===== src/rtl/persp_pkg.sv =====
// rtl/persp_pkg.sv - shared types and constants for the perspective datapath
package persp_pkg;

    localparam int X_W          = 10;
    localparam int Y_W          = 9;
    localparam int SCREEN_X_MAX = 639;
    localparam int SCREEN_Y_MAX = 479;
    localparam int CNT_W        = 4;

    typedef enum logic [1:0] {
        ST_IDLE   = 2'd0,
        ST_SETTLE = 2'd1,
        ST_ARMED  = 2'd2,
        ST_SWAP   = 2'd3
    } persp_state_t;

    // |a - b| <= tol on zero-extended operands; 11 bits holds any x or y difference
    function automatic logic within_tol(input logic [10:0] a,
                                        input logic [10:0] b,
                                        input logic [10:0] tol);
        logic signed [10:0] d;
        logic [10:0]        m;
        d = a - b;
        m = d[10] ? 11'(-d) : 11'(d);
        return (m <= tol);
    endfunction

endpackage


===== src/rtl/corner_stability_filter.sv =====
// rtl/corner_stability_filter.sv - range check and stability filter for corner reports
module corner_stability_filter
    import persp_pkg::*;
#(
    parameter int STABLE_N = 4,
    parameter int TOL      = 2,
    parameter int X_MAX    = SCREEN_X_MAX,
    parameter int Y_MAX    = SCREEN_Y_MAX
) (
    input  logic                clk,
    input  logic                reset_n,
    input  logic                corners_valid,
    input  logic [3:0][X_W-1:0] cx,
    input  logic [3:0][Y_W-1:0] cy,
    output logic                accept,
    output logic [3:0][X_W-1:0] acc_x,
    output logic [3:0][Y_W-1:0] acc_y,
    output logic [7:0]          reject_cnt
);

    localparam logic [X_W-1:0]   X_LIM = X_W'(X_MAX);
    localparam logic [Y_W-1:0]   Y_LIM = Y_W'(Y_MAX);
    localparam logic [10:0]      TOL_V = 11'(TOL);
    localparam logic [CNT_W-1:0] SN    = CNT_W'(STABLE_N);

    logic [3:0][X_W-1:0] cand_x;
    logic [3:0][Y_W-1:0] cand_y;
    logic [CNT_W-1:0]    stable_cnt;
    logic                in_range;
    logic                all_match;

    // Classify the report: inside the screen, and within tolerance of the candidate
    always_comb begin
        in_range  = 1'b1;
        all_match = 1'b1;
        for (int i = 0; i < 4; i++) begin
            if (cx[i] > X_LIM || cy[i] > Y_LIM)
                in_range = 1'b0;
            if (!within_tol({1'b0, cx[i]}, {1'b0, cand_x[i]}, TOL_V))
                all_match = 1'b0;
            if (!within_tol({2'b00, cy[i]}, {2'b00, cand_y[i]}, TOL_V))
                all_match = 1'b0;
        end
    end

    // Candidate, stability count, reject count and the one-cycle accept pulse
    always_ff @(posedge clk or negedge reset_n) begin
        if (!reset_n) begin
            cand_x     <= '0;
            cand_y     <= '0;
            stable_cnt <= '0;
            reject_cnt <= '0;
            accept     <= 1'b0;
        end else begin
            accept <= 1'b0;
            if (corners_valid) begin
                if (!in_range) begin
                    if (reject_cnt != 8'hFF)
                        reject_cnt <= reject_cnt + 8'd1;
                    stable_cnt <= '0;
                end else if (all_match) begin
                    if (stable_cnt != SN) begin
                        stable_cnt <= stable_cnt + CNT_W'(1);
                        accept     <= (stable_cnt == SN - CNT_W'(1));
                    end
                end else begin
                    cand_x     <= cx;
                    cand_y     <= cy;
                    stable_cnt <= CNT_W'(1);
                    accept     <= (SN == CNT_W'(1));
                end
            end
        end
    end

    assign acc_x = cand_x;
    assign acc_y = cand_y;

endmodule


===== src/rtl/perspective_ctrl.sv =====
// rtl/perspective_ctrl.sv - sequences accepted corners into perspective_params and frame-aligned swaps
module perspective_ctrl
    import persp_pkg::*;
#(
    parameter int LATENCY  = 2,
    parameter int STABLE_N = 4,
    parameter int TOL      = 2,
    parameter int X_MAX    = SCREEN_X_MAX,
    parameter int Y_MAX    = SCREEN_Y_MAX
) (
    input  logic           clk,
    input  logic           reset_n,
    input  logic           corners_valid,
    input  logic [X_W-1:0] cx1,
    input  logic [X_W-1:0] cx2,
    input  logic [X_W-1:0] cx3,
    input  logic [X_W-1:0] cx4,
    input  logic [Y_W-1:0] cy1,
    input  logic [Y_W-1:0] cy2,
    input  logic [Y_W-1:0] cy3,
    input  logic [Y_W-1:0] cy4,
    input  logic           frame_start,
    output logic [X_W-1:0] px1,
    output logic [X_W-1:0] px2,
    output logic [X_W-1:0] px3,
    output logic [X_W-1:0] px4,
    output logic [Y_W-1:0] py1,
    output logic [Y_W-1:0] py2,
    output logic [Y_W-1:0] py3,
    output logic [Y_W-1:0] py4,
    output logic           params_ready,
    output logic           params_swap,
    output logic           busy,
    output logic [7:0]     reject_cnt
);

    localparam logic [CNT_W-1:0] LAT = CNT_W'(LATENCY);

    persp_state_t        state;
    persp_state_t        next_state;
    logic [CNT_W-1:0]    settle_cnt;
    logic                accept;
    logic                pending;
    logic                fs_armed;
    logic                load;
    logic                ready_d;
    logic                swap_d;
    logic                busy_d;
    logic [3:0][X_W-1:0] acc_x;
    logic [3:0][Y_W-1:0] acc_y;
    logic [3:0][X_W-1:0] px_q;
    logic [3:0][Y_W-1:0] py_q;

    corner_stability_filter #(
        .STABLE_N (STABLE_N),
        .TOL      (TOL),
        .X_MAX    (X_MAX),
        .Y_MAX    (Y_MAX)
    ) u_filter (
        .clk           (clk),
        .reset_n       (reset_n),
        .corners_valid (corners_valid),
        .cx            ({cx4, cx3, cx2, cx1}),
        .cy            ({cy4, cy3, cy2, cy1}),
        .accept        (accept),
        .acc_x         (acc_x),
        .acc_y         (acc_y),
        .reject_cnt    (reject_cnt)
    );

    // A pending accept left over from a swap counts as an accept once idle
    assign load = accept || (state == ST_IDLE && pending);

    // State register, registered outputs, frame pulse qualified by ARMED, pending flag
    always_ff @(posedge clk or negedge reset_n) begin
        if (!reset_n) begin
            state        <= ST_IDLE;
            params_ready <= 1'b0;
            params_swap  <= 1'b0;
            busy         <= 1'b0;
            fs_armed     <= 1'b0;
            pending      <= 1'b0;
        end else begin
            state        <= next_state;
            params_ready <= ready_d;
            params_swap  <= swap_d;
            busy         <= busy_d;
            fs_armed     <= frame_start && (state == ST_ARMED);
            pending      <= accept && (state == ST_SWAP);
        end
    end

    // Next state: accept always restarts settling and outranks a frame boundary
    always_comb begin
        next_state = state;
        case (state)
            ST_IDLE:   if (load) next_state = ST_SETTLE;
            ST_SETTLE: if (!accept && settle_cnt <= CNT_W'(1)) next_state = ST_ARMED;
            ST_ARMED: begin
                if (accept)        next_state = ST_SETTLE;
                else if (fs_armed) next_state = ST_SWAP;
            end
            ST_SWAP:   next_state = accept ? ST_SETTLE : ST_IDLE;
            default:   next_state = ST_IDLE;
        endcase
    end

    // Output decode from the next state so the flops present it with the state
    always_comb begin
        ready_d = (next_state == ST_ARMED);
        swap_d  = (next_state == ST_SWAP);
        busy_d  = (next_state != ST_IDLE);
    end

    // Corner outputs move only on an accept; settle counter reloads with them
    always_ff @(posedge clk or negedge reset_n) begin
        if (!reset_n) begin
            px_q       <= '0;
            py_q       <= '0;
            settle_cnt <= '0;
        end else if (load) begin
            px_q       <= acc_x;
            py_q       <= acc_y;
            settle_cnt <= LAT;
        end else if (state == ST_SETTLE && settle_cnt != '0) begin
            settle_cnt <= settle_cnt - CNT_W'(1);
        end
    end

    assign px1 = px_q[0];
    assign px2 = px_q[1];
    assign px3 = px_q[2];
    assign px4 = px_q[3];
    assign py1 = py_q[0];
    assign py2 = py_q[1];
    assign py3 = py_q[2];
    assign py4 = py_q[3];

endmodule


===== config.mk =====
export PLATFORM = asap7
export DESIGN_NAME = perspective_ctrl
export DESIGN_NICKNAME = d
export VERILOG_FILES = /design/src/rtl/persp_pkg.sv /design/src/rtl/corner_stability_filter.sv /design/src/rtl/perspective_ctrl.sv
export SDC_FILE = /design/constraint.sdc
export NUM_CORES = 1
export LEC_CHECK = 0
export ABC_AREA = 1
export BUFFER_PORTS_ARGS = -buffer_cell BUFx3_ASAP7_75t_R
export CAP_MARGIN = 40
export CORE_MARGIN = 1
export CORE_UTILIZATION = 55
export CORNER = BC
export CTS_CLUSTER_SIZE = 8
export DETAILED_ROUTE_END_ITERATION = 10
export HOLD_SLACK_MARGIN = 5.0
export PLACE_DENSITY = 0.74
export SYNTH_ARGS = -nofsm -noshare
export SYNTH_HDL_FRONTEND = slang
export SYNTH_HIERARCHICAL = 1
export SYNTH_MINIMUM_KEEP_SIZE = 0
export SYNTH_SLANG_ARGS = --single-unit

===== constraint.sdc =====
# times in ps, capacitances in fF
create_clock -name clk -period 840 [get_ports clk]
set_input_delay 126 -clock clk [delete_from_list [all_inputs] [get_ports clk]]
set_output_delay 126 -clock clk [all_outputs]
set_load 2 [all_outputs]

**Yosys cells after proc, flatten, opt, wreduce, memory -nomap -nowiden**

Cells that the tools add are included.

- Register bits: 176
- Input port bits: 80
- Output and inout port bits: 87
- Word-level logic and storage cells: 126

- $add $sub $neg: 19
- $lt $le $gt $ge: 17
- Equal/unequal tests: 9
- Mux-type cells: 35
- Bitwise operators: 2
- Reductions and logical operators: 18

Operator list:

| kind | number |
|---|---|
| 11-bit by 2-bit less-or-equal comparator with 1-bit output (second input constant) | 8 |
| 11-bit 2-to-1 mux | 8 |
| 11-bit negator | 8 |
| 10-bit by 10-bit subtractor with 11-bit output | 4 |
| 10-bit > comparator (second input constant) | 4 |
| 9-bit by 9-bit subtractor with 10-bit output | 4 |
| 9-bit > comparator (second input constant) | 4 |
| 4-bit 2-to-1 mux | 5 |
| 1-bit 2-to-1 mux | 17 |
| 8-bit by 1-bit adder with 8-bit output (second input constant) | 1 |
| 2-bit == test (second input constant) | 4 |
| 2-bit 2-to-1 mux | 4 |
| 8-bit inequality test (second input constant) | 1 |
| 2-bit one-hot mux with 4 select lines | 1 |
| 3-bit AND reduction | 2 |
| 1-bit logical AND | 5 |
| 1-bit logical OR | 5 |
| 4-bit by 1-bit adder with 4-bit output (second input constant) | 1 |
| 4-bit by 2-bit == test with 1-bit output (second input constant) | 1 |
| 4-bit by 1-bit less-or-equal comparator with 1-bit output (second input constant) | 1 |
| 4-bit by 3-bit inequality test with 1-bit output (second input constant) | 1 |
| 2-bit nonzero test | 2 |
| 4-bit nonzero test | 1 |
| 4-bit by 1-bit subtractor with 4-bit output (second input constant) | 1 |
| other kinds (6) | 7 |

**Longest topological paths before layout**

Gate-level depths: netlist of the first run.

- Word-level depth: 15
- Gate-level depth with buffers: 27
- Depth with buffers taken out: 26

**Hierarchy**

Netlist of the first run, hierarchy kept.

Modules (own cells, without submodules):

| module | instances | cells an instance | area an instance (µm²) | sequential area each (µm²) |
|---|---|---|---|---|
| corner_stability_filter | 1 | 1290 | 149.226 | 33.738 |
| perspective_ctrl | 1 | 392 | 64.662 | 32.980 |

**Least setup slack after synthesis of the first run**

No wires, ideal clock.

- Kind: input port to flip-flop
- From: input cy4[0]
- To: register u_filter.cand_y (netlist bit u_filter/acc_y[27])
- Setup time: 14.6 ps
- Arrival: 539.9 ps
- Slack: 285.5 ps
- Stages on the path: 23
- Path buffers: 3
- Path through: NOR2x1 > FAx1 > INVx1 > FAx1 > FAx1 > NAND3x1 > NOR2x1 > NAND2x1 > NOR2x1 > NOR2x1 > OAI21x1 > NAND2x1 > NOR2x1 > NAND3x1 > NOR2x1 > NAND2x1 > NOR2x1 > NAND3x1 > AND2x4 > BUFx12f > BUFx12f > BUFx3 > AO21x2

- Cells in the longest elaborated chain, start to end: 7
- Elaborated cells between the ends (all ways): 10

Ends and longest elaborated chain:

| element | RTL line | source |
|---|---|---|
| from (decl) | perspective_ctrl.sv:21 | `input logic [Y_W-1:0] cy4,` |
| 9-bit by 9-bit subtractor with 10-bit output | persp_pkg.sv:23 | `d = a - b;` |
| 11-bit negator | persp_pkg.sv:24 | `m = d[10] ? 11'(-d) : 11'(d);` |
| 11-bit 2-to-1 mux | persp_pkg.sv:24 |  |
| 11-bit by 2-bit less-or-equal comparator with 1-bit output | persp_pkg.sv:25 | `return (m <= tol);` |
| 1-bit 2-to-1 mux | corner_stability_filter.sv:41 | `if (!within_tol({2'b00, cy[i]}, {2'b00, cand_y[i]}, TOL_V))` |
| 1-bit inverter (no line) | n/a |  |
| 3-bit AND reduction (no line) | n/a |  |
| to (signal assigned) | corner_stability_filter.sv:68 | `cand_y <= cy;` |
| to (decl) | corner_stability_filter.sv:27 | `logic [3:0][Y_W-1:0] cand_y;` |

Parallel ways exist; a longest one is shown, timed or not.
A chain may end at the register's enable or synchronous reset.

**Worst setup path in the final report of the first run**

- From: input cy4[0]
- To: register u_filter.cand_x (netlist bit u_filter/acc_x[21])

- Cells in the longest elaborated chain, start to end: 7
- Elaborated cells between the ends (all ways): 10

Ends and longest elaborated chain:

| element | RTL line | source |
|---|---|---|
| 9-bit by 9-bit subtractor with 10-bit output | persp_pkg.sv:23 |  |
| 11-bit negator | persp_pkg.sv:24 |  |
| 11-bit 2-to-1 mux | persp_pkg.sv:24 |  |
| 11-bit by 2-bit less-or-equal comparator with 1-bit output | persp_pkg.sv:25 |  |
| 1-bit 2-to-1 mux | corner_stability_filter.sv:41 |  |
| 1-bit inverter (no line) | n/a |  |
| 3-bit AND reduction (no line) (*) | n/a |  |
| to (signal assigned) | corner_stability_filter.sv:49 | `cand_x <= '0;` |
| to (signal assigned) | corner_stability_filter.sv:67 | `cand_x <= cx;` |
| to (decl) | corner_stability_filter.sv:26 | `logic [3:0][X_W-1:0] cand_x;` |

Mark *: on every way between the ends. The rest lies on a longest branch, timed or not.

==> results of run 1 <==
-- state kept, by name, summed over array words and instances (netlist names) --
| register | cells |
|---|---|
| u_filter/acc_x | 40 |
| u_filter/acc_y | 36 |
| px1 | 10 |
| px2 | 10 |
| px3 | 10 |
| px4 | 10 |
| py1 | 9 |
| py2 | 9 |
| py3 | 9 |
| py4 | 9 |
| u_filter/reject_cnt | 8 |
| settle_cnt | 4 |
| u_filter/stable_cnt | 4 |
| state | 2 |
| busy | 1 |
| fs_armed | 1 |
| params_ready | 1 |
| params_swap | 1 |
| pending | 1 |
| u_filter/accept | 1 |
-- worst max-delay path, delay by kind of cell --
family          cells  cell delay (ps)
simple gates       15              264
compound gates      2               26
buf+inv             3               62
fa+ha+maj           3              147
-- cell families (layout without fill, tap and decap cells) --
| group | count (synthesis) | in the layout | share of synthesized area (%) |
|---|---|---|---|
| other cells | 2 | 176 | 0.0409 |
| buf+inv | 364 | 528 | 9.35 |
| xor+xnor | 133 | 133 | 9.97 |
| compound gates | 366 | 366 | 18.8 |
| fa+ha+maj | 33 | 33 | 2.60 |
| flops | 176 | 176 | 31.2 |
| simple gates | 608 | 608 | 28.1 |
-- how the worst min path moves through the flow --
stage	startpoint	endpoint	depth (start not counted)
after floorplan	px1[0]$_DFFE_PN0P_	px1[0]$_DFFE_PN0P_	1
after global placement	px1[2]$_DFFE_PN0P_	px1[2]$_DFFE_PN0P_	1
after detailed placement	px1[0]$_DFFE_PN0P_	px1[0]$_DFFE_PN0P_	1
after CTS	px1[0]$_DFFE_PN0P_	px1[0]$_DFFE_PN0P_	1
after global routing	py2[5]$_DFFE_PN0P_	py2[5]$_DFFE_PN0P_	1
final	py2[5]$_DFFE_PN0P_	py2[5]$_DFFE_PN0P_	1
-- stage by stage --
| step | worst slack [ps] | total power [uW] | cells | hold WS [ps] |
|---|---|---|---|---|
| 2_1_floorplan | 286 | 1330 | 1856 | 36.8 |
| 3_3_place_gp | 181 | 1430 | 2131 | 37.8 |
| 3_5_place_dp | 180 | 1440 | 2131 | 38.1 |
| 4_1_cts | 247 | 1720 | 2162 | 38.3 |
| 5_1_grt | 227 | 1780 | 2164 | 39.1 |
| 6_report | 244 | 1710 | 2164 | 38.1 |
-- cell usage after synthesis, types with 6 or more instances --
| cell | n |
|---|---|
| AO21x1_ASAP7_75t_R | 94 |
| OAI21x1_ASAP7_75t_R | 151 |
| AOI211x1_ASAP7_75t_R | 6 |
| AND3x1_ASAP7_75t_R | 23 |
| NAND2x1_ASAP7_75t_R | 180 |
| DFFASRHQNx1_ASAP7_75t_R | 176 |
| XNOR2x2_ASAP7_75t_R | 33 |
| AND2x2_ASAP7_75t_R | 57 |
| NAND2x2_ASAP7_75t_R | 75 |
| BUFx12f_ASAP7_75t_R | 11 |
| FAx1_ASAP7_75t_R | 17 |
| AO21x2_ASAP7_75t_R | 7 |
| MAJx2_ASAP7_75t_R | 16 |
| BUFx3_ASAP7_75t_R | 15 |
| NOR2x1_ASAP7_75t_R | 218 |
| NAND3x1_ASAP7_75t_R | 25 |
| XOR2x2_ASAP7_75t_R | 100 |
| AOI21x1_ASAP7_75t_R | 86 |
| INVx1_ASAP7_75t_R | 318 |
| BUFx4f_ASAP7_75t_R | 8 |
| OR2x2_ASAP7_75t_R | 15 |
| OA21x2_ASAP7_75t_R | 15 |
-- area by class of cell --
class | count | share of cell area [%]
tie cells | 176 | 3.19
clock inverters | 10 | 0.550
flip-flops and latches | 176 | 27.6
multi-input cells | 1140 | 52.7
well taps | 144 | 1.74
inverters | 323 | 5.89
repair buffers | 174 | 6.60
clock buffers | 21 | 1.71
-- metal layers --
layer  vias up  wire [um]  track usage [%]
M4         126        236             2.43
M3         499       1840             19.7
M1        5588          -                -
M2        7613       1500             23.3
M6           0          0                0
M7           -          0                0
M5           2        155             3.37
-- report_power, final --
part	switching (uW)	total (uW)	internal [uW]
Combinational	584	1060	478
Clock	130	274	144
Sequential	79.8	375	295
==> out/results.txt, run 1 <==
The antenna diode count was 0; the final setup skew was 4.84 ps. The row count was 72. The worst register-to-register path begins at u_filter/acc_y[28]$_DFFE_PN0P_. After synthesis, the share of flip-flops with an asynchronous set or reset is 100%.

The run gives 0 as the number of hold buffers added after cts. For this design the ratio of total power to cell area is 7090 nW/um^2. Setup total negative slack on the finished layout was measured at 0 ps. The final number of hold-violating endpoints was 0; the routed length per instance was 1.72 um.

Entering global routing, the biggest net connects 104 pins. The clock reaches the later pin of the worst-skew pair after 66 ps. The number of cells traversed by the worst register-to-register path works out to 22. The floorplan step defined a core boundary enclosing 382 um^2. Capture point of the critical path: u_filter/acc_x[21]$_DFFE_PN0P_. Number of buffers inserted to repair setup after CTS: 0.

Height of the die: 21.7 um. The tools report the depth of the CTS H-tree as 4. The signal on the critical path passes through BUFx3 -> NOR2x1 -> FAx1 -> INVx1 -> FAx1 -> FAx1 -> NAND3x1 -> NOR2x1 -> NAND2x1 -> NOR2x1 -> NOR2x1 -> OAI21x1 -> NAND2x1 -> NOR2x1 -> NAND3x1 -> NOR2x1 -> NAND2x1 -> NOR2x1 -> NAND3x1 -> AND2x4 -> BUFx6f -> NOR2x1 -> AO21x1.

Across the run, the number of max-cap violations was 0. The vias per cell is 6.39. Setup repair after global routing left no endpoint under its margin.

For this run, the register share of the synthesized area comes to 31.2%. The largest fanout of any net on the critical path works out to 93. The worst setup path is captured at a flop.

The worst path arrival time was 652 ps. The initial utilization of the core area, before any placement, comes to 56.0%. The share of Yosys cell area claimed by the top area cell type is 31.2%, and the area occupied by multi-input gates is 127 um^2. The tools report the core utilization of the finished layout as 63.1%. For the worst setup path, the data required time is 896 ps.

The final weighted congestion of routability-driven global placement is 0.553, and the post-synthesis to final-layout area growth is 12.8%. The floorplan step defined a die boundary enclosing 472 um^2. The internal reg-to-reg setup slack is 257 ps, and the via count of the first global-routing pass is 13100. The tools report the routed wire length as 3730 um. The post-route clock period utilization came out at 70.9%.

The total number of nets in the final design came out at 2105. The largest total area in the synthesized netlist belongs to DFFASRHQNx1_ASAP7_75t_R. By instance count, the cell type seen most on the critical path is NOR2x1_ASAP7_75t_R. Worst-path cell with the longest stage delay: FAx1_ASAP7_75t_R. In this run, the number of DRC markers left after iteration 0 of detailed routing was 233.

Detailed placement finished with a half-perimeter wire length of 3000 um. The critical path is of the in2reg type. The final critical delay including setup and external delays works out to 596 ps. In this run the horizontal extent of the chip is 21.7 um. The predominant post-synthesis flop cell was DFFASRHQNx1_ASAP7_75t_R. Static leakage power: 0.139 uW. Mean cell area of the mapped netlist: 0.127 um^2. The tools report the antenna violation net count after detailed routing as 0. The most common cell after layout, fill and taps aside was INVx1_ASAP7_75t_R. The mapped netlist covers 214 um^2. For the number of sinks on the clock net, the log shows 176.

The finished cells cover 241 um^2. TritonCTS built the clock tree. The sequential cells in the finished layout cover a total of 66.7 um^2. The endpoint identified for the worst register-to-register timing path is u_filter/acc_x[21]$_DFFE_PN0P_. Yosys printed 33 warnings. The total via count after detailed routing was 13800; the fraction of final layout cells sized beyond drive strength 1 was 26.5%. Derived from the worst setup path, the maximum achievable clock frequency is 1680 MHz. The library cells used most frequently in the layout, excluding fill and tap cells, are INVx1_ASAP7_75t_R, NOR2x1_ASAP7_75t_R, NAND2x1_ASAP7_75t_R. In this run the tool buffered the top-level ports with 166 buffer cells.

The CTS clock-pin slew for the worst setup and hold paths is 14 ps, and the combined global-route utilization of all metal layers is 9.94%. The number of buffers on the longest clock path was 2. For the number of max-slew violations in the final report, the log shows 0. The first TritonRoute pass finished after 4 iterations. Number of distinct library cells after synthesis: 34. Buffers inserted during clock tree synthesis total 17. The flow ran to the end, and the final reports show no timing, DRC or antenna violations.

For the post-detailed-placement cell area, the log shows 235 um^2. The worst max-slew margin expressed relative to the limit is 9.43%. In this run the clock root is driven by a BUFx4_ASAP7_75t_R. In this run the worst hold path is classified as reg2reg. The wire length of the first global-routing pass is 6210 um. The synthesized design contains 176 register bits. The run gives 0 as the total grt overflow. The worst setup path is launched from a primary input. Tracing the worst setup path back leads to its startpoint at cy4[0]. Setup violations remaining at the end of the flow were counted as 0. The synthesized netlist cell count is 1682. Count of unresolved DRC violations after routing: 0. Counting the fill cells in the layout gives 2142.

On the worst path, the slowest cell contributes a delay of 84 ps. The top-level I/O count is 167. Ranked by total cell area, the synthesized netlist is headed by DFFASRHQNx1_ASAP7_75t_R, NOR2x1_ASAP7_75t_R, OAI21x1_ASAP7_75t_R. VDD sags by at most 2.14 mV. Slew of the pin with the lowest slew margin: 290 ps. Post-CTS repair changed the size of 0 cells.
No activity file was read; power rests on OpenSTA's default activity.
==> run 2, diff against run 1 <==
--- a/config.mk
+++ b/config.mk
@@ -5,7 +5,7 @@
 export SDC_FILE = /design/constraint.sdc
 export NUM_CORES = 1
 export LEC_CHECK = 0
-export ABC_AREA = 1
+export ABC_AREA = 0
 export BUFFER_PORTS_ARGS = -buffer_cell BUFx3_ASAP7_75t_R
 export CAP_MARGIN = 40
 export CORE_MARGIN = 1
==> constraint.sdc (replaced) <==
# times in ps, capacitances in fF
create_clock -name clk -period 570 [get_ports clk]
set_input_delay 85.5 -clock clk [delete_from_list [all_inputs] [get_ports clk]]
set_output_delay 85.5 -clock clk [all_outputs]
set_load 2 [all_outputs]
==> run 2 against run 1 <==
Net effect:
- global-route usage rose by 2.2 points
- wire length rose by 29%
- power rose by 50%
- clock power rose by 39%
- sequential share of layout area barely moved
- sequential cell count did not move
- first-iteration DRC count rose by 110%
- setup slack got worse by 200 ps
- critical path type is now reg2reg
- critical endpoint is now u_filter/acc_x[18]$_DFFE_PN0P_
==> out/results.txt, run 2 <==
In this run the critical register-to-register path is launched from u_filter/acc_y[27]$_DFFE_PN0P_. After clock tree synthesis, the clock-pin slew on the worst setup and hold paths is 13 ps. In the final layout, the multi-input gates occupy 131 um^2. VDD sags by at most 3.56 mV.

The placed instances occupy a cell area of 237 um^2. In the layout the commonest cells are INVx1_ASAP7_75t_R, DFFASRHQNx1_ASAP7_75t_R, TIEHIx1_ASAP7_75t_R. After detailed placement, the design holds a cell count of 2026. The tools report the total number of nets in the final design as 1996. Global routing used 12.1% of the available tracks across all layers.

Subtracting the final worst setup slack from the clock period gives 521 ps. The worst hold path begins at frame_start. The final setup violation count was 0. The first detailed-routing pass took 4 iterations.

Setup repair after global routing left no endpoint under its margin. At the later pin of the worst-skew pair, clock insertion delay measures 67 ps. The tools report the clock root buffer master as BUFx4_ASAP7_75t_R. Final weighted congestion of routability-driven global placement: 0.632.

The worst setup path is captured at a flop. The height of the die was 21.8 um; the row count was 73. Compound-cell area share of the yosys netlist: 30.4%. Fill cells in the final layout number 2137. The number of sinks on the clock net came out at 176. The setup slack after layout was 49.0 ps; the synthesized-area fraction occupied by adder cells was 3.60%. Leaving out fill and tap cells, the most frequent cell in the layout is INVx1_ASAP7_75t_R. The via count of the first global-routing pass came out at 14800. Total via count after detailed routing: 16300. The xor/xnor cell area share of the yosys netlist was 10.5%. The number of gates resized after CTS was 0. In this run the worst hold path is classified as in2reg. The flow ran to the end, and the final reports show no timing, DRC or antenna violations. Synthesis produced a netlist whose cell count is 1630. At the worst endpoint, the arrival time is 580 ps. After layout, the worst path uses 91.4% of the clock period.

In this run, CTS created clock tree buffers numbering 17. The number of max-slew violations in the final report came out at 0. The most frequent cell after synthesis was INVx1_ASAP7_75t_R. The logs give 0 for the number of buffers inserted to repair setup after CTS and 30.8% for the share of synthesized area occupied by flip-flops and latches. The fraction of final layout cells sized beyond drive strength 1 is 37.4%, and the highest attainable clock frequency is 1920 MHz. After synthesis the cells add up to 216 um^2. The run gives 0 as the antenna violation net count after detailed routing.

The overall die width came out at 21.8 um. The combinational family with the most area after synthesis is compound AO/OA/AOI/OAI gates. At the worst endpoint, the required time is 629 ps. The cell taking the most area after synthesis is DFFASRHQNx1_ASAP7_75t_R.

No sink is reached through more buffers than the 2 on the longest clock path. The count of warnings emitted by yosys is 33, and the largest fanout of any net on the critical path is 29. Among all flip-flop cells after synthesis, the most frequent one is DFFASRHQNx1_ASAP7_75t_R. The initial utilization of the core area, before any placement, comes to 55.6%. Dividing total power by cell area gives a power density of 10600 nW/um^2. The tools report the startpoint of the most critical setup path as u_filter/acc_y[27]$_DFFE_PN0P_.

The slew of the pin with the lowest slew margin is 206 ps. Relative to the synthesized area, the layout overhead comes to 11.5%. In this run the static leakage power is 0.143 uW. Detailed placement ended at an HPWL of 3650 um. The commonest cells after synthesis are INVx1_ASAP7_75t_R, DFFASRHQNx1_ASAP7_75t_R, AO21x1_ASAP7_75t_R. In the routed design, unresolved DRC markers number 0.

The share of Yosys cell area claimed by the top area cell type was 30.8%. The number of antenna diodes in the final layout is 0. The first global-routing pass estimated 7560 um of wire. Entering global routing, the biggest net connects 85 pins.

In this run, distinct cell masters in the synthesized netlist total 50. Measured on the finished design, the core utilization comes to 62.0%. Measured against its own limit, the worst slew margin works out to 35.7%. Area of all sequential standard cells: 66.7 um^2.

After the first detailed-routing iteration, the DRC count stood at 499. The mean cell area of the mapped netlist works out to 0.133 um^2. After routing the design area is 241 um^2.

The vias per cell was 7.93; the port buffer count was 166. The top-level I/O count came out at 167. Sorting the synthesized cells by area gives the leading types as DFFASRHQNx1_ASAP7_75t_R, AO21x1_ASAP7_75t_R, OA211x2_ASAP7_75t_R. The final setup skew was 5.38 ps; the area of the core was 390 um^2.

The worst slack at placement is 22.0 ps, and the area fraction in and, or, nand and nor cells after synthesis is 16.2%. TritonCTS built the clock tree. The total of flip-flops plus latches after synthesis is 176. By startpoint and endpoint, the worst setup path is classified as reg2reg. In the final timing run, aggregate negative setup slack is 0 ps. The routed length per instance works out to 2.35 um. Summed over all layers, the global routing overflow is 0. CTS built an H-tree with a depth of 4. The register with the most flip-flops in the layout has 40 of them. The final number of hold-violating endpoints was 0. The tools report the reported max-cap violation count as 0. The die covers 477 um^2. After clock tree synthesis, the flow added hold-fix buffers numbering 0. The routed wire length came out at 4820 um. Counting flops with an async set or reset pin after synthesis yields a share of 100%. Excluding fillers, the count of instances in the completed layout stands at 2054.

The startpoint type of the worst setup path was a flop.
## run 2: cell types whose count changed after synthesis, moves of 73 or more
cell,delta
NAND2x1_ASAP7_75t_R,-134
OAI21x1_ASAP7_75t_R,-129
OA211x2_ASAP7_75t_R,+105
NAND2x2_ASAP7_75t_R,-74
NOR2x1_ASAP7_75t_R,-174
BUFx2_ASAP7_75t_R,+74
INVx1_ASAP7_75t_R,-103
AO21x1_ASAP7_75t_R,+73
## run 2: cells by family after synthesis
logic type      Yosys count
other cells               2
simple gates            360
compound gates          578
xor+xnor                141
flops                   176
fa+ha+maj                50
buf+inv                 323
## run 2: final cells by class
class	instances	share of cell area (%)
inverter	216	3.93
tap	146	1.76
clock inverter	5	0.157
sequential	176	27.6
tie	176	3.19
multi-input combinational	1129	54.4
clock buffer	23	1.75
timing repair buffer	183	7.17
## run 2: report_power, final
part / internal, uW / switching, uW / leakage (uW)
clock: 209 / 173 / 0.00421
sequential: 436 / 153 / 0.0189
combinational: 838 / 750 / 0.120
## run 2: worst max-delay path, stage by stage (launching register included)
cell and delay, ps:
DFFASRHQNx1_ASAP7_75t_R 57, NOR2x1_ASAP7_75t_R 19, FAx1_ASAP7_75t_R 19, INVx1_ASAP7_75t_R 12
FAx1_ASAP7_75t_R 29, FAx1_ASAP7_75t_R 50, AND4x1_ASAP7_75t_R 39, NAND2x1_ASAP7_75t_R 8
OA31x2_ASAP7_75t_R 21, AO22x1_ASAP7_75t_R 19, OR5x1_ASAP7_75t_R 32, OR5x1_ASAP7_75t_R 33
OR5x1_ASAP7_75t_R 37, OR5x2_ASAP7_75t_R 46, AND2x4_ASAP7_75t_R 32, BUFx6f_ASAP7_75t_R 26
AO21x2_ASAP7_75t_R 20
## run 2: worst paths after layout
| check | endpoint | slack (ps) | cells after the start |
|---|---|---|---|
| worst max register to register | u_filter/acc_x[18]$_DFFE_PN0P_ | 49 | 16 |
| max in group asynchronous | u_filter/acc_x[16]$_DFFE_PN0P_ | 390 | 2 |
| worst min-delay path | fs_armed$_DFF_PN0_ | 28 | 2 |
| worst min register to register | u_filter/acc_y[29]$_DFFE_PN0P_ | 39 | 1 |
| worst max-delay path | u_filter/acc_x[18]$_DFFE_PN0P_ | 49 | 16 |
| min in group asynchronous | py2[5]$_DFFE_PN0P_ | 40 | 1 |
## run 2: routing by layer
metal  routed length, um  global-route usage (%)  up-vias  part of all wire (%)
M7                     0                       0        -                     0
M6                     0                       0        0                     0
M5                   136                    2.97        4                   2.8
M4                   496                    3.65      146                    10
M3                  2430                    24.7      991                    50
M2                  1760                    27.8     9120                    37
M1                     -                       -     6020                     -
## run 2: metrics by stage
step / power, uW / hold WS [ps]
floorplan: 1990 / 37.4
global placement: 2160 / 38.3
detailed placement: 2170 / 38.6
CTS: 2560 / 23.7
global route: 2650 / 23.5
finish: 2560 / 28.2
==> run 3, diff against run 2 <==
==> constraint.sdc (replaced) <==
# times in ps, capacitances in fF
create_clock -name clk -period 570 [get_ports clk]
set_input_delay 114 -clock clk [delete_from_list [all_inputs] [get_ports clk]]
set_output_delay 114 -clock clk [all_outputs]
set_load 2 [all_outputs]
==> run 3 against run 2 <==
Net effect:
- first-iteration DRC count fell by 28%
- setup slack lost 0.27 ps
- sequential share of layout area shrank 0.14 points
- via count increased by 1.9%
- hold slack improved by 11 ps
- count of clock-buffer cells in the layout is the same
- non-clock buffer count up 9
- die area stayed put
- global-route usage is 0.25 points higher
- clock power up 11%
- critical endpoint is now u_filter/acc_x[17]$_DFFE_PN0P_
- largest cell class unchanged
==> out/results.txt, run 3 (synthesized netlist as in run 2, its figures left out) <==
The flow ran to the end, and the final reports show no timing, DRC or antenna violations. VDD sags by at most 3.36 mV. In this run the remaining antenna-violating nets after routing total 0. Startpoint type of the worst setup path: a flop.

The total via count after detailed routing is 16600. The worst setup path is of the reg2reg kind. Cells with a size suffix above 1 make up 37.8% of the layout. In this run the cell area measured after placement is 237 um^2. In the routed design, unresolved DRC markers number 0.

The first global-routing pass estimated 7690 um of wire. The worst register-to-register path has a depth of 16. The class of the most critical hold timing path was reg2reg. The critical path starts at u_filter/acc_y[27]$_DFFE_PN0P_. Relative to the synthesized area, the layout overhead comes to 12.1%. Buffers added to address setup during post-CTS repair amount to 0.

The number of buffers on the longest clock path is 2. Using the TritonRoute via totals, the vias-per-cell ratio works out to 8.03. Setup violations remaining at the end of the flow were counted as 0. At the placement stage, the worst setup path has a slack of -3.70 ps. The number of sinks on the clock net is 176, and the row count is 73. Most common cell after layout, fill and taps aside: INVx1_ASAP7_75t_R.

The floorplan step set the die width to 21.8 um. The die is 21.8 um tall. Buffers inserted during clock tree synthesis total 17. The run gives 15000 as the via count of the first global-routing pass. The congestion estimate from routability-driven global placement came to 0.620.

The tools report the destination of the worst register-to-register timing path as u_filter/acc_x[17]$_DFFE_PN0P_. Hold-critical path endpoint: u_filter/acc_y[29]$_DFFE_PN0P_. The area of the core is 390 um^2, and the number of hold buffers added after cts is 0. The initial utilization of the core area, before any placement, comes to 55.6%.

In this run the static leakage power is 0.144 uW. The H-tree was split into 4 levels. The total number of nets in the final design is 2005. The die area was 477 um^2; the worst max-slew margin expressed relative to the limit was 34.7%. Clock-pin slew was measured on the worst setup and hold paths at 14 ps. The run gives 572 ps as the worst path arrival time.

The cell area after layout is 243 um^2. Clock latency on the worst-skew pair, taken at its later pin, is 67 ps. The run gives 0 as the number of instances resized during post-cts repair.

The largest fanout of any net on the critical path works out to 35. At the pin with the least slew margin, the transition time is 209 ps. The total grt overflow was 0.

In the layout the commonest cells are INVx1_ASAP7_75t_R, BUFx3_ASAP7_75t_R, DFFASRHQNx1_ASAP7_75t_R, TIEHIx1_ASAP7_75t_R, AO21x1_ASAP7_75t_R. The post-route clock period utilization came out at 91.4%. In this run the count of I/O pins placed on the die edge is 167. Routed length per instance: 2.37 um.

The final critical delay including setup and external delays works out to 521 ps. STA puts the critical path data required time at 621 ps. For the final setup skew, the log shows 5.36 ps. STA classifies the critical path endpoint as a flop.

The startpoint identified for the worst register-to-register timing path is u_filter/acc_y[27]$_DFFE_PN0P_. The clock root buffer master is BUFx4_ASAP7_75t_R. TritonCTS built the clock tree. Setup slack on the worst reg-to-reg path comes out at 49 ps. Total power density per cell area: 10800 nW/um^2.

The tools report the startpoint of the worst hold path as u_filter/acc_y[29]$_DFFE_PN0P_. Static timing analysis puts the maximum clock frequency at 1920 MHz. The reported max-cap violation count is 0, and the number of max-slew violations in the final report is 0. The first-pass iteration count of the detailed router came out at 5.

The routed wire length was 4900 um; the final number of hold-violating endpoints was 0. The port buffer count was 166; the setup slack after layout was 48.8 ps. The register with the most flip-flops in the layout has 40 of them. Setup repair after global routing left no endpoint under its margin. The antenna diode count is 0, and the placed wire-length estimate after detailed placement is 3710 um. The number of DRC markers after the initial detailed-route iteration was 359. The combined global-route utilization of all metal layers was 12.3%. Pin count of the biggest net entering global routing: 89. The hold path depth works out to 1.
[run 3: layout make-up]
class / instances / area (um^2)
flip-flops and latches: 176 / 66.7
repair buffers: 192 / 17.8
fillers: 2171 / 147
clock buffers: 23 / 4.53
well taps: 146 / 4.26
inverters: 216 / 9.48
tie cells: 176 / 7.70
clock inverters: 9 / 0.846
multi-input cells: 1129 / 131
[run 3: power breakdown]
part / switching [uW] / total (uW) / leakage, uW / internal [uW]
combinational: 756 / 1600 / 0.121 / 845
sequential: 153 / 589 / 0.0189 / 436
clock: 191 / 423 / 0.00493 / 232
[run 3: worst max path at each step]
stage                                          to  slack (ps)  cells past startpoint
5_1_grt             u_filter/acc_y[8]$_DFFE_PN0P_          38                     16
3_5_place_dp       u_filter/acc_y[18]$_DFFE_PN0P_          -4                     17
3_3_place_gp       u_filter/acc_y[18]$_DFFE_PN0P_           1                     17
2_1_floorplan       u_filter/acc_x[0]$_DFFE_PN0P_          32                     17
4_1_cts        u_filter/stable_cnt[0]$_DFFE_PN0P_          57                     16
6_report           u_filter/acc_x[17]$_DFFE_PN0P_          49                     16
[run 3: per-layer routing]
metal / GRT usage, % / routed length (um) / up-vias
M5: 3.29 / 148 / 0
M7: 0 / 0 / -
M4: 3.18 / 466 / 138
M2: 28.5 / 1800 / 9389
M6: 0 / 0 / 0
M1: - / - / 6041
M3: 25.3 / 2480 / 1027
[run 3: metrics by stage]
step | setup TNS [ps] | total power [uW] | hold WS [ps] | util, % | cells
2_1_floorplan | 0 | 1990 | 37.4 | - | 1804
3_3_place_gp | 0 | 2170 | 38.6 | 60.7 | 2033
3_5_place_dp | -13.5 | 2180 | 39.3 | 60.9 | 2035
4_1_cts | 0 | 2610 | 39.6 | 62.3 | 2067
5_1_grt | 0 | 2700 | 39.9 | 62.3 | 2067
6_report | 0 | 2610 | 39.6 | 62.3 | 2067
[run 3: critical path, stage by stage, from the launching register on]
cell                     delay [ps]
DFFASRHQNx1_ASAP7_75t_R          58
NOR2x1_ASAP7_75t_R               19
FAx1_ASAP7_75t_R                 19
INVx1_ASAP7_75t_R                13
FAx1_ASAP7_75t_R                 29
FAx1_ASAP7_75t_R                 53
AND4x1_ASAP7_75t_R               39
NAND2x1_ASAP7_75t_R               8
OA31x2_ASAP7_75t_R               21
AO22x1_ASAP7_75t_R               19
OR5x1_ASAP7_75t_R                32
OR5x1_ASAP7_75t_R                33
OR5x1_ASAP7_75t_R                37
OR5x2_ASAP7_75t_R                48
BUFx24_ASAP7_75t_R               26
AOI21x1_ASAP7_75t_R              16
AO21x2_ASAP7_75t_R               15
